### config.mk
export PLATFORM = ihp-sg13g2
export DESIGN_NAME = matrix_keypad_scanner_flat
export DESIGN_NICKNAME = d
export VERILOG_FILES = /design/src/rtl/matrix_keypad_scanner_pkg.sv /design/src/rtl/matrix_keypad_scanner_if.sv /design/src/rtl/matrix_keypad_scanner_scan_tick_gen.sv /design/src/rtl/matrix_keypad_scanner.sv /design/src/flat_wrapper.sv
export SDC_FILE = /design/constraint.sdc
export NUM_CORES = 1
export LEC_CHECK = 0
export BUFFER_PORTS_ARGS = -buffer_cell sg13g2_buf_4
export CAP_MARGIN = 20
export CORE_MARGIN = 22
export CORE_UTILIZATION = 55
export CTS_BUF_LIST = sg13g2_buf_2 sg13g2_buf_4 sg13g2_buf_8
export DETAILED_ROUTE_END_ITERATION = 10
export PLACE_DENSITY = 0.76
export SLEW_MARGIN = 20
export SYNTH_ARGS = -nofsm -noshare
export SYNTH_HDL_FRONTEND = slang
export SYNTH_SLANG_ARGS = --single-unit
### constraint.sdc
create_clock -name CLK -period 1.55 [get_ports CLK]
set_input_delay 0.2325 -clock CLK [delete_from_list [all_inputs] [get_ports CLK]]
set_output_delay 0.2325 -clock CLK [all_outputs]
set_load 0.005 [all_outputs]
### src/rtl/matrix_keypad_scanner_pkg.sv
// Shared constants, state encodings and column helpers for the 4x4 keypad scanner.
package keypad_pkg;

  localparam int KEY_CODE_W = 4;

  localparam logic [3:0] ROW_DRIVE [4] = '{4'b1110, 4'b1101, 4'b1011, 4'b0111};

  typedef enum logic [1:0] {ROW0, ROW1, ROW2, ROW3} row_state_e;

  typedef enum logic [1:0] {IDLE, PRESS_WAIT, HELD, RELEASE_WAIT} deb_state_e;

  typedef enum logic [1:0] {CLS_NONE, CLS_ONE, CLS_MULTI} frame_class_e;

  // Number of low (pressed) columns, saturated at 2 since only 0/1/many matters.
  function automatic logic [1:0] low_count(input logic [3:0] col_n);
    logic [2:0] n;
    n = 3'd0;
    for (int i = 0; i < 4; i++) begin
      n = n + {2'b00, ~col_n[i]};
    end
    return (n > 3'd1) ? 2'd2 : n[1:0];
  endfunction

  function automatic logic [1:0] first_low(input logic [3:0] col_n);
    logic [1:0] idx;
    idx = 2'd0;
    for (int i = 3; i >= 0; i--) begin
      if (!col_n[i]) idx = 2'(i);
    end
    return idx;
  endfunction

endpackage

### src/rtl/matrix_keypad_scanner_if.sv
// Keypad-side and key-event signals of the scanner, with a debug view of the debounce FSM.
interface matrix_keypad_scanner_if;
  import keypad_pkg::*;

  // KEY_VALID is a one-cycle strobe with no ready/backpressure: the consumer must
  // take KEY_CODE in the cycle KEY_VALID is high; KEY_CODE stays stable afterwards.
  logic [3:0]            COL;
  logic [3:0]            ROW;
  logic [KEY_CODE_W-1:0] KEY_CODE;
  logic                  KEY_VALID;
  logic                  KEY_HELD;
  deb_state_e            dbg_state;

  modport master (input COL, output ROW, output KEY_CODE, output KEY_VALID,
                  output KEY_HELD, output dbg_state);
  modport slave  (output COL, input ROW, input KEY_CODE, input KEY_VALID,
                  input KEY_HELD, input dbg_state);

endinterface

### src/rtl/matrix_keypad_scanner_scan_tick_gen.sv
// Free-running divider: tick is high on the last cycle of every SCAN_DIV-cycle row period.
module scan_tick_gen #(
  parameter int SCAN_DIV = 100000
) (
  input  logic CLK,
  input  logic RST_N,
  output logic tick
);

  localparam int CNT_W = (SCAN_DIV < 2) ? 1 : $clog2(SCAN_DIV);

  logic [CNT_W-1:0] cnt_q, cnt_d;

  assign tick = (cnt_q == CNT_W'(SCAN_DIV - 1));

  always_comb begin
    cnt_d = tick ? '0 : cnt_q + CNT_W'(1);
  end

  always_ff @(posedge CLK or negedge RST_N) begin
    if (!RST_N) cnt_q <= '0;
    else        cnt_q <= cnt_d;
  end

endmodule

### src/rtl/matrix_keypad_scanner.sv
// 4x4 active-low keypad scanner: row strobing, per-frame hit classification and
// frame-level debounce producing a key-code strobe and a held level.
module matrix_keypad_scanner
  import keypad_pkg::*;
#(
  parameter int SCAN_DIV = 100000,
  parameter int DEBOUNCE = 5
) (
  input  logic                     CLK,
  input  logic                     RST_N,
  matrix_keypad_scanner_if.master  kp
);

  localparam int CNT_W = (DEBOUNCE < 3) ? 1 : $clog2(DEBOUNCE);

  logic [3:0]            col_meta_q, col_sync_q;
  logic                  tick;
  row_state_e            row_state_q, row_state_d;
  logic [3:0]            row_q, row_d;
  logic [1:0]            hit_cnt_q, hit_cnt_d;
  logic [KEY_CODE_W-1:0] frame_code_q, frame_code_d;
  deb_state_e            deb_state_q, deb_state_d;
  logic [CNT_W-1:0]      cnt_q, cnt_d;
  logic [KEY_CODE_W-1:0] cand_q, cand_d;
  logic [KEY_CODE_W-1:0] key_code_q, key_code_d;
  logic                  key_valid_q, key_valid_d;
  logic                  key_held_q, key_held_d;

  logic [1:0]            row_hits, frame_hits;
  logic [2:0]            hit_sum;
  logic [KEY_CODE_W-1:0] row_code, frame_code;
  logic                  frame_end;
  frame_class_e          frame_class;

  scan_tick_gen #(.SCAN_DIV(SCAN_DIV)) u_tick (
    .CLK   (CLK),
    .RST_N (RST_N),
    .tick  (tick)
  );

  always_comb begin
    row_state_d = row_state_q;
    if (tick) begin
      case (row_state_q)
        ROW0:    row_state_d = ROW1;
        ROW1:    row_state_d = ROW2;
        ROW2:    row_state_d = ROW3;
        default: row_state_d = ROW0;
      endcase
    end
    row_d = ROW_DRIVE[int'(row_state_d)];
  end

  // The frame-end classification folds in the ROW3 sample taken on the same tick.
  always_comb begin
    row_hits     = low_count(col_sync_q);
    row_code     = {row_state_q, first_low(col_sync_q)};
    hit_sum      = {1'b0, hit_cnt_q} + {1'b0, row_hits};
    frame_hits   = (hit_sum >= 3'd2) ? 2'd2 : hit_sum[1:0];
    frame_code   = (row_hits != 2'd0) ? row_code : frame_code_q;
    frame_end    = tick && (row_state_q == ROW3);
    hit_cnt_d    = hit_cnt_q;
    frame_code_d = frame_code_q;
    if (tick) begin
      hit_cnt_d    = frame_end ? 2'd0 : frame_hits;
      frame_code_d = frame_code;
    end
    frame_class = CLS_NONE;
    if (frame_hits == 2'd1)      frame_class = CLS_ONE;
    else if (frame_hits == 2'd2) frame_class = CLS_MULTI;
  end

  always_comb begin
    deb_state_d = deb_state_q;
    cnt_d       = cnt_q;
    cand_d      = cand_q;
    key_code_d  = key_code_q;
    key_valid_d = 1'b0;
    key_held_d  = key_held_q;
    if (frame_end) begin
      case (deb_state_q)
        IDLE: begin
          if (frame_class == CLS_ONE) begin
            cand_d = frame_code;
            if (DEBOUNCE == 1) begin
              deb_state_d = HELD;
              cnt_d       = '0;
              key_code_d  = frame_code;
              key_valid_d = 1'b1;
              key_held_d  = 1'b1;
            end else begin
              deb_state_d = PRESS_WAIT;
              cnt_d       = CNT_W'(1);
            end
          end
        end
        PRESS_WAIT: begin
          if (frame_class == CLS_ONE && frame_code == cand_q) begin
            if (cnt_q == CNT_W'(DEBOUNCE - 1)) begin
              deb_state_d = HELD;
              cnt_d       = '0;
              key_code_d  = cand_q;
              key_valid_d = 1'b1;
              key_held_d  = 1'b1;
            end else begin
              cnt_d = cnt_q + CNT_W'(1);
            end
          end else begin
            deb_state_d = IDLE;
            cnt_d       = '0;
          end
        end
        HELD: begin
          if (frame_class == CLS_NONE) begin
            if (DEBOUNCE == 1) begin
              deb_state_d = IDLE;
              cnt_d       = '0;
              key_held_d  = 1'b0;
            end else begin
              deb_state_d = RELEASE_WAIT;
              cnt_d       = CNT_W'(1);
            end
          end
        end
        RELEASE_WAIT: begin
          if (frame_class == CLS_NONE) begin
            if (cnt_q == CNT_W'(DEBOUNCE - 1)) begin
              deb_state_d = IDLE;
              cnt_d       = '0;
              key_held_d  = 1'b0;
            end else begin
              cnt_d = cnt_q + CNT_W'(1);
            end
          end else begin
            deb_state_d = HELD;
            cnt_d       = '0;
          end
        end
        default: begin
          deb_state_d = IDLE;
          cnt_d       = '0;
        end
      endcase
    end
  end

  always_ff @(posedge CLK or negedge RST_N) begin
    if (!RST_N) begin
      col_meta_q   <= 4'hF;
      col_sync_q   <= 4'hF;
      row_state_q  <= ROW0;
      row_q        <= 4'b1110;
      hit_cnt_q    <= 2'd0;
      frame_code_q <= '0;
      deb_state_q  <= IDLE;
      cnt_q        <= '0;
      cand_q       <= '0;
      key_code_q   <= '0;
      key_valid_q  <= 1'b0;
      key_held_q   <= 1'b0;
    end else begin
      col_meta_q   <= kp.COL;
      col_sync_q   <= col_meta_q;
      row_state_q  <= row_state_d;
      row_q        <= row_d;
      hit_cnt_q    <= hit_cnt_d;
      frame_code_q <= frame_code_d;
      deb_state_q  <= deb_state_d;
      cnt_q        <= cnt_d;
      cand_q       <= cand_d;
      key_code_q   <= key_code_d;
      key_valid_q  <= key_valid_d;
      key_held_q   <= key_held_d;
    end
  end

  assign kp.ROW       = row_q;
  assign kp.KEY_CODE  = key_code_q;
  assign kp.KEY_VALID = key_valid_q;
  assign kp.KEY_HELD  = key_held_q;
  assign kp.dbg_state = deb_state_q;

endmodule
### src/flat_wrapper.sv
// flat-port wrapper written by rule: the top's interface ports become plain ports
module matrix_keypad_scanner_flat import keypad_pkg::*;
#(
  parameter int SCAN_DIV = 100000,
  parameter int DEBOUNCE = 5
)
  (CLK, RST_N, kp_COL, kp_ROW, kp_KEY_CODE, kp_KEY_VALID, kp_KEY_HELD, kp_dbg_state);
  matrix_keypad_scanner_if kp_i ();
  input  logic CLK;
  input  logic RST_N;
  input wire logic [$bits(kp_i.COL)-1:0] kp_COL;
  output wire logic [$bits(kp_i.ROW)-1:0] kp_ROW;
  output wire logic [$bits(kp_i.KEY_CODE)-1:0] kp_KEY_CODE;
  output wire logic [$bits(kp_i.KEY_VALID)-1:0] kp_KEY_VALID;
  output wire logic [$bits(kp_i.KEY_HELD)-1:0] kp_KEY_HELD;
  output wire logic [$bits(kp_i.dbg_state)-1:0] kp_dbg_state;
  assign kp_i.COL = kp_COL;
  assign kp_ROW = kp_i.ROW;
  assign kp_KEY_CODE = kp_i.KEY_CODE;
  assign kp_KEY_VALID = kp_i.KEY_VALID;
  assign kp_KEY_HELD = kp_i.KEY_HELD;
  assign kp_dbg_state = kp_i.dbg_state;
  matrix_keypad_scanner #(.SCAN_DIV(SCAN_DIV), .DEBOUNCE(DEBOUNCE)) u_core (.CLK(CLK), .RST_N(RST_N), .kp(kp_i));
endmodule
==> results of run 1 <==
-- per-layer routing --
layer | up-vias | wire length [µm] | GRT usage [%]
Metal1 | 948 | - | -
Metal2 | 744 | 3310 | 12.6
Metal3 | 21 | 2730 | 8.21
Metal4 | 0 | 76 | 0
Metal5 | - | 0 | 0
-- where the power goes --
part	switching [µW]	total, µW	internal, µW
sequential	6.02	1810	1800
combinational	38.3	66.2	27.9
clock	283	505	222
-- state kept, by name, summed over array words and instances, names as in the netlist, 3 cells and up --
signal,cells
u_core.frame_code_q,4
u_core.cnt_q,3
u_core.col_sync_q,4
u_core.cand_q,4
u_core.col_meta_q,4
u_core.kp.ROW,4
u_core.kp.KEY_CODE,4
u_core.u_tick.cnt_q,17
-- cells by family after synthesis --
| family | after synthesis | synth area share [%] |
|---|---|---|
| AO/OA/AOI/OAI | 26 | 5.80 |
| flip-flops | 52 | 56.6 |
| AND/OR/NAND/NOR | 89 | 19.6 |
| buffers and inverters | 28 | 5.32 |
| XOR/XNOR | 23 | 7.42 |
| multiplexers | 13 | 5.24 |
-- cells in the mapped netlist (all sizes together) --
library cell  instances  share of area, %
dfrbpq               52                57
a22oi                 6               1.4
and2                  5               1.0
nand3                 6               1.2
a21o                  4               1.1
nor4                  4              0.97
nor3                  2              0.56
a21oi                 4              0.81
and4                 10               3.2
nand4                 9               2.2
buf                   8               2.9
or2                   3              0.60
nor2                 15               2.5
or4                   2              0.65
nand3b                3              0.85
nand2b                8               1.6
mux2                 13               5.2
or3                   3              0.85
xor2                 11               3.5
and3                  2              0.56
xnor2                12               3.9
inv                  20               2.4
o21ai                12               2.4
nor2b                 2              0.40
nand2                15               2.4
-- cell type report --
class / instances / area share [%]
flip-flops and latches: 52 / 50.8
multi-input cells: 151 / 34.2
repair buffers: 50 / 9.81
clock buffers: 9 / 2.61
inverters: 20 / 2.17
clock inverters: 4 / 0.434
-- worst min path at each step --
stage	endpoint	slack (ns)	depth (start not counted)
floorplan	u_core.col_sync_q[0]	0.18	0
global route	u_core.col_meta_q[1]	0.1	2
detailed placement	u_core.col_sync_q[0]	0.18	0
finish	u_core.col_meta_q[3]	0.12	2
CTS	u_core.col_meta_q[3]	0.11	2
global placement	u_core.col_sync_q[0]	0.18	0
-- stage by stage --
stage	hold WS, ns	util [%]
after floorplan	0.184	-
after global placement	0.184	61.5
after detailed placement	0.184	61.5
after CTS	0.106	63.5
after global routing	0.0951	63.9
final	0.120	63.9
==> out/results.ini, run 1 <==
[run_status]
outcome = finished, final reports clean

[floorplan]
die_w_um = 134
core_mm2 = 0.00785
io_pins = 18
taps = 0
rows = 23
dieArea_mm2 = 0.0181
initial_core_util_pct = 57.4
die_y_um = 134

[layout]
fill_cells = 390
final_common_cell = dfrbpq_1
layout_common_cells = dfrbpq_1 (52), buf_1 (30), buf_4 (26), inv_1 (24), nand2_1 (15)
seq_area_mm2 = 0.00255
nets = 290
multiInputGateArea_mm2 = 0.00171
layout-drive-gt1-share_pct = 10.8
final_area_mm2 = 0.00501
antenna_cells = 0
area_growth_pct = 11.4
layoutNonFillerInstCount = 286

[sta]
setup_ws_ns = 0.101
worst_pin_slew_ns = 0.300
fin_crit_sh_pct = 93.5
clock-skew-final_ns = 0.00972
finalHoldViolations = 0
setup_viol = 0
max_slew_margin_pct = 88.0
drv_fanout = 0
fmax_ghz = 0.690
min_period_ns = 1.45
fin_tns_setup_ns = 0
slew_violations = 0
rsz0062_at_grt = no

[routing]
drt-pass1-iter-count = 4
wl_per_cell_um = 21.4
detail-route-antenna-nets = 0
dr_total_vias = 1713
first_iter_violations = 45
wirelength_um = 6120
drcViolationCount = 0
vias_per_cell = 5.99

[power]
max-vdd-ir-drop_mv = 4.90
power_density_mw_per_mm2 = 474
total_power_uw = 2380
p_leak_uw = 0.203

[job]
maxCapViolCount = 0

[place]
gp_congestion = 0.481
hpwl_um = 4660
placed_cells = 269
placed_cell_area_mm2 = 0.00483
io_buffers = 17
preCtsSetupSlack_ns = 0.0748

[cts]
cts_hold_repair.buffers = 0
cts.path.max_buffers = 2
cts_resized = 0
numCtsBuffers = 9
root_buffer = buf_4
cts_setup_buffers = 0
cts_sinks = 52
cts_tree = built
h-tree-depth = 3
clk_latency_ns = 0.23
clk_pin_slew_ns = 0.05

[worst_setup_path]
r2r_slack_ns = 0.10
cp_slowest_cell = nand4_1
worstSetupStartpoint = u_core.col_sync_q[2]
crit_required_ns = 1.67
critPathTopFamily = simple AND/OR/NAND/NOR gates
r2r_end = u_core.kp.KEY_CODE[2]
cp_max_fo = 7
critPathBufInv = 2
critPathCaptureType = flop
path_depth = 8
crit_path_frequent_cell = nand4_1
slowest_delay_ns = 0.23
crit_path_start_kind = flop
cp.arrival_ns = 1.57
crit_end = u_core.kp.KEY_CODE[2]
r2r-start = u_core.col_sync_q[2]
worst-setup-path-type = flop to flop
path_cells = buf_1, nor2_1, nand4_1, nand4_1, nand4_1, nor2_2, buf_2, mux2_1
reg2regPathDepth = 8

[synthesis]
syn_area_per_cell_um2 = 19.5
synth_cells = 231
syn_area_mm2 = 0.00450
ys_types = 30
synth-seq-cells = 52
ys_seq_area_share_pct = 56.6
yosysWarningCount = 1
synth_fp_nets = 237

[global_routing]
grtUsageTotal_pct = 5.07
grt_max_degree = 9
grt.overflow.total = 0
grt_pass1_vias = 1779
antenna_found_initial = 0
grt_pass1_wl_um = 10200

[min_path]
hp-class = input port to flop
worstHoldStart = kp_COL[3]

(Power assumes the default switching activity.)
==> run 2: changes to the inputs <==
- ABC_AREA: unset -> 1
- PLACE_DENSITY: 0.76 -> 0.77
==> run 2 against run 1 <==
Sequential power about the same. Synthesized cell count up 16%. Worst setup slack got worse by 0.028 ns. Die area down 2.7%. Design area decreased by 0.51%. Highest routed layer unchanged. Critical endpoint is now u_core.u_tick.cnt_q[14]. Clock skew is 0.0041 ns lower. Largest power group unchanged.
==> out/results.ini, run 2 <==
[global_routing]
grt_max_degree = 9
grt_pass1_vias = 1733
grtUsageTotal_pct = 4.88
antenna_found_initial = 0
grt.overflow.total = 0
grt_pass1_wl_um = 9800

[synthesis]
synthTopCellsByArea = dfrbpq_1 (59%), nand2_1 (8.4%), inv_1 (5.7%)
yosys.area.top_type = dfrbpq_1
ys_seq_area_share_pct = 58.9
yosysWarningCount = 1
synth.most_common_cell = dfrbpq_1
synth_top_area_share_pct = 58.9
ys.flop_type = dfrbpq_1
synth_fp_nets = 273
synth_cells = 267
syn_area_per_cell_um2 = 16.2
synth-seq-cells = 52
yosys-top-cells-count = dfrbpq_1 (52), nand2_1 (50), inv_1 (45)
ys_types = 22
syn_area_mm2 = 0.00432

[layout]
nets = 332
layout_common_cells = inv_1 (49), dfrbpq_1 (49), nand2_1 (46), buf_1 (31)
area_growth_pct = 15.4
layoutNonFillerInstCount = 328
largest_reg_flops = 17
antenna_cells = 0
post-route-util_pct = 65.0
layout-drive-gt1-share_pct = 14.0
regMostFlops = u_core.u_tick.cnt_q
final_area_mm2 = 0.00499

[sta]
fmax_ghz = 0.677
finalHoldViolations = 0
min_period_ns = 1.48
fin_crit_sh_pct = 95.3
timing.hold.ws_ns = 0.122
drv_fanout = 0
worst_pin_slew_ns = 0.225
setup_ws_ns = 0.0731
max_slew_margin_pct = 91.0
setup_viol = 0
slew_violations = 0
clock-skew-final_ns = 0.00562

[floorplan]
rows = 23
io_pins = 18
core_mm2 = 0.00768
taps = 0
die_y_um = 133
dieArea_mm2 = 0.0176
initial_core_util_pct = 56.3
die_w_um = 133

[routing]
first_iter_violations = 96
dr_wl_metal3_um = 2580
drt-pass1-iter-count = 4
drt-metal2-wl_um = 3360
dr_total_vias = 1756
detail-route-antenna-nets = 0
drcViolationCount = 0
wirelength_um = 6080
routed-wl-metal4_um = 135
wl_per_cell_um = 18.5
vias_per_cell = 5.35

[job]
maxCapViolCount = 0

[power]
max-vdd-ir-drop_mv = 4.28
p_leak_uw = 0.194
power_density_mw_per_mm2 = 474

[cts]
cts_tree = built
cts_sinks = 52
cts_hold_repair.buffers = 0
clk_pin_slew_ns = 0.05
cts.path.max_buffers = 2
clk_latency_ns = 0.23
h-tree-depth = 3
root_buffer = buf_4
numCtsBuffers = 9

[place]
placed_cells = 301
placed_cell_area_mm2 = 0.00470
preCtsSetupSlack_ns = 0.0204
gp_congestion = 0.504
io_buffers = 17
hpwl_um = 4560

[worst_setup_path]
crit_path_start_kind = flop
cp.arrival_ns = 1.58
reg2regPathDepth = 9
cp_max_fo = 3
worst-setup-path-type = flop to flop
crit_required_ns = 1.65
critPathCaptureType = flop

[run_status]
outcome = finished, final reports clean

[min_path]
min_path_cells = 2
hp-class = input port to flop

## run 2: critical path, cell delays in order (launching register included)
cell and delay (ns):
dfrbpq_2 0.20, nand2_2 0.07, nor3_2 0.14, nand4_1 0.19, nor3_2 0.14, nand4_1 0.18, buf_1 0.10, buf_1 0.08
o21ai_1 0.11, nor2b_1 0.14
## run 2: repair_timing
item | 4_1_cts | 5_1_grt
endpoints found under the setup margin | 1 | 16
setup buffers | 0 | 14
resized for setup | 1 | 10
pin swaps | 0 | 10
## run 2: where the power goes
group	internal, µW	switching, µW	total [µW]
logic	23.3	39.1	62.4
registers	1800	3.13	1800
clock network	222	274	496
total	2050	316	2360
## run 2: cell families after synthesis
family,synth area share [%]
DFF,58.9
xor gates and xnor gates,3.02
muxes,1.26
AOI/OAI and AO/OA,5.25
buffers and inverters,6.00
and+or+nand+nor,25.5
## run 2: per-stage QoR
step	TNS (ns)	power [µW]
floorplan	0	1850
global placement	0	1880
detailed placement	0	1880
CTS	0	2370
global route	-0.251	2420
finish	0	2360
## run 2: final cells by class
type,count,area (µm²)
clock buffers,9,131
clock inverters,4,21.8
fillers,375,2690
inverters,45,245
multi-input cells,168,1550
flip-flops and latches,52,2550
repair buffers,50,490
## run 2: final timing paths
check                                        from                       to  slack [ns]
setup reg to reg           u_core.u_tick.cnt_q[1]  u_core.u_tick.cnt_q[14]        0.07
hold / removal                          kp_COL[0]     u_core.col_meta_q[0]        0.12
max in group asynchronous                   RST_N    u_core.kp.KEY_CODE[0]        0.90
min in group asynchronous                   RST_N     u_core.col_meta_q[2]        0.20
setup / recovery           u_core.u_tick.cnt_q[1]  u_core.u_tick.cnt_q[14]        0.07
hold reg to reg              u_core.col_meta_q[3]     u_core.col_sync_q[3]        0.20
## run 2: metal layers
layer   GRT usage (%)  vias to the layer above  share of wire [%]
Metal1              -                     1008                  -
Metal2           12.5                      723                 55
Metal3           7.64                       25                 42
Metal4              0                        0                2.2
Metal5              0                        -                  0
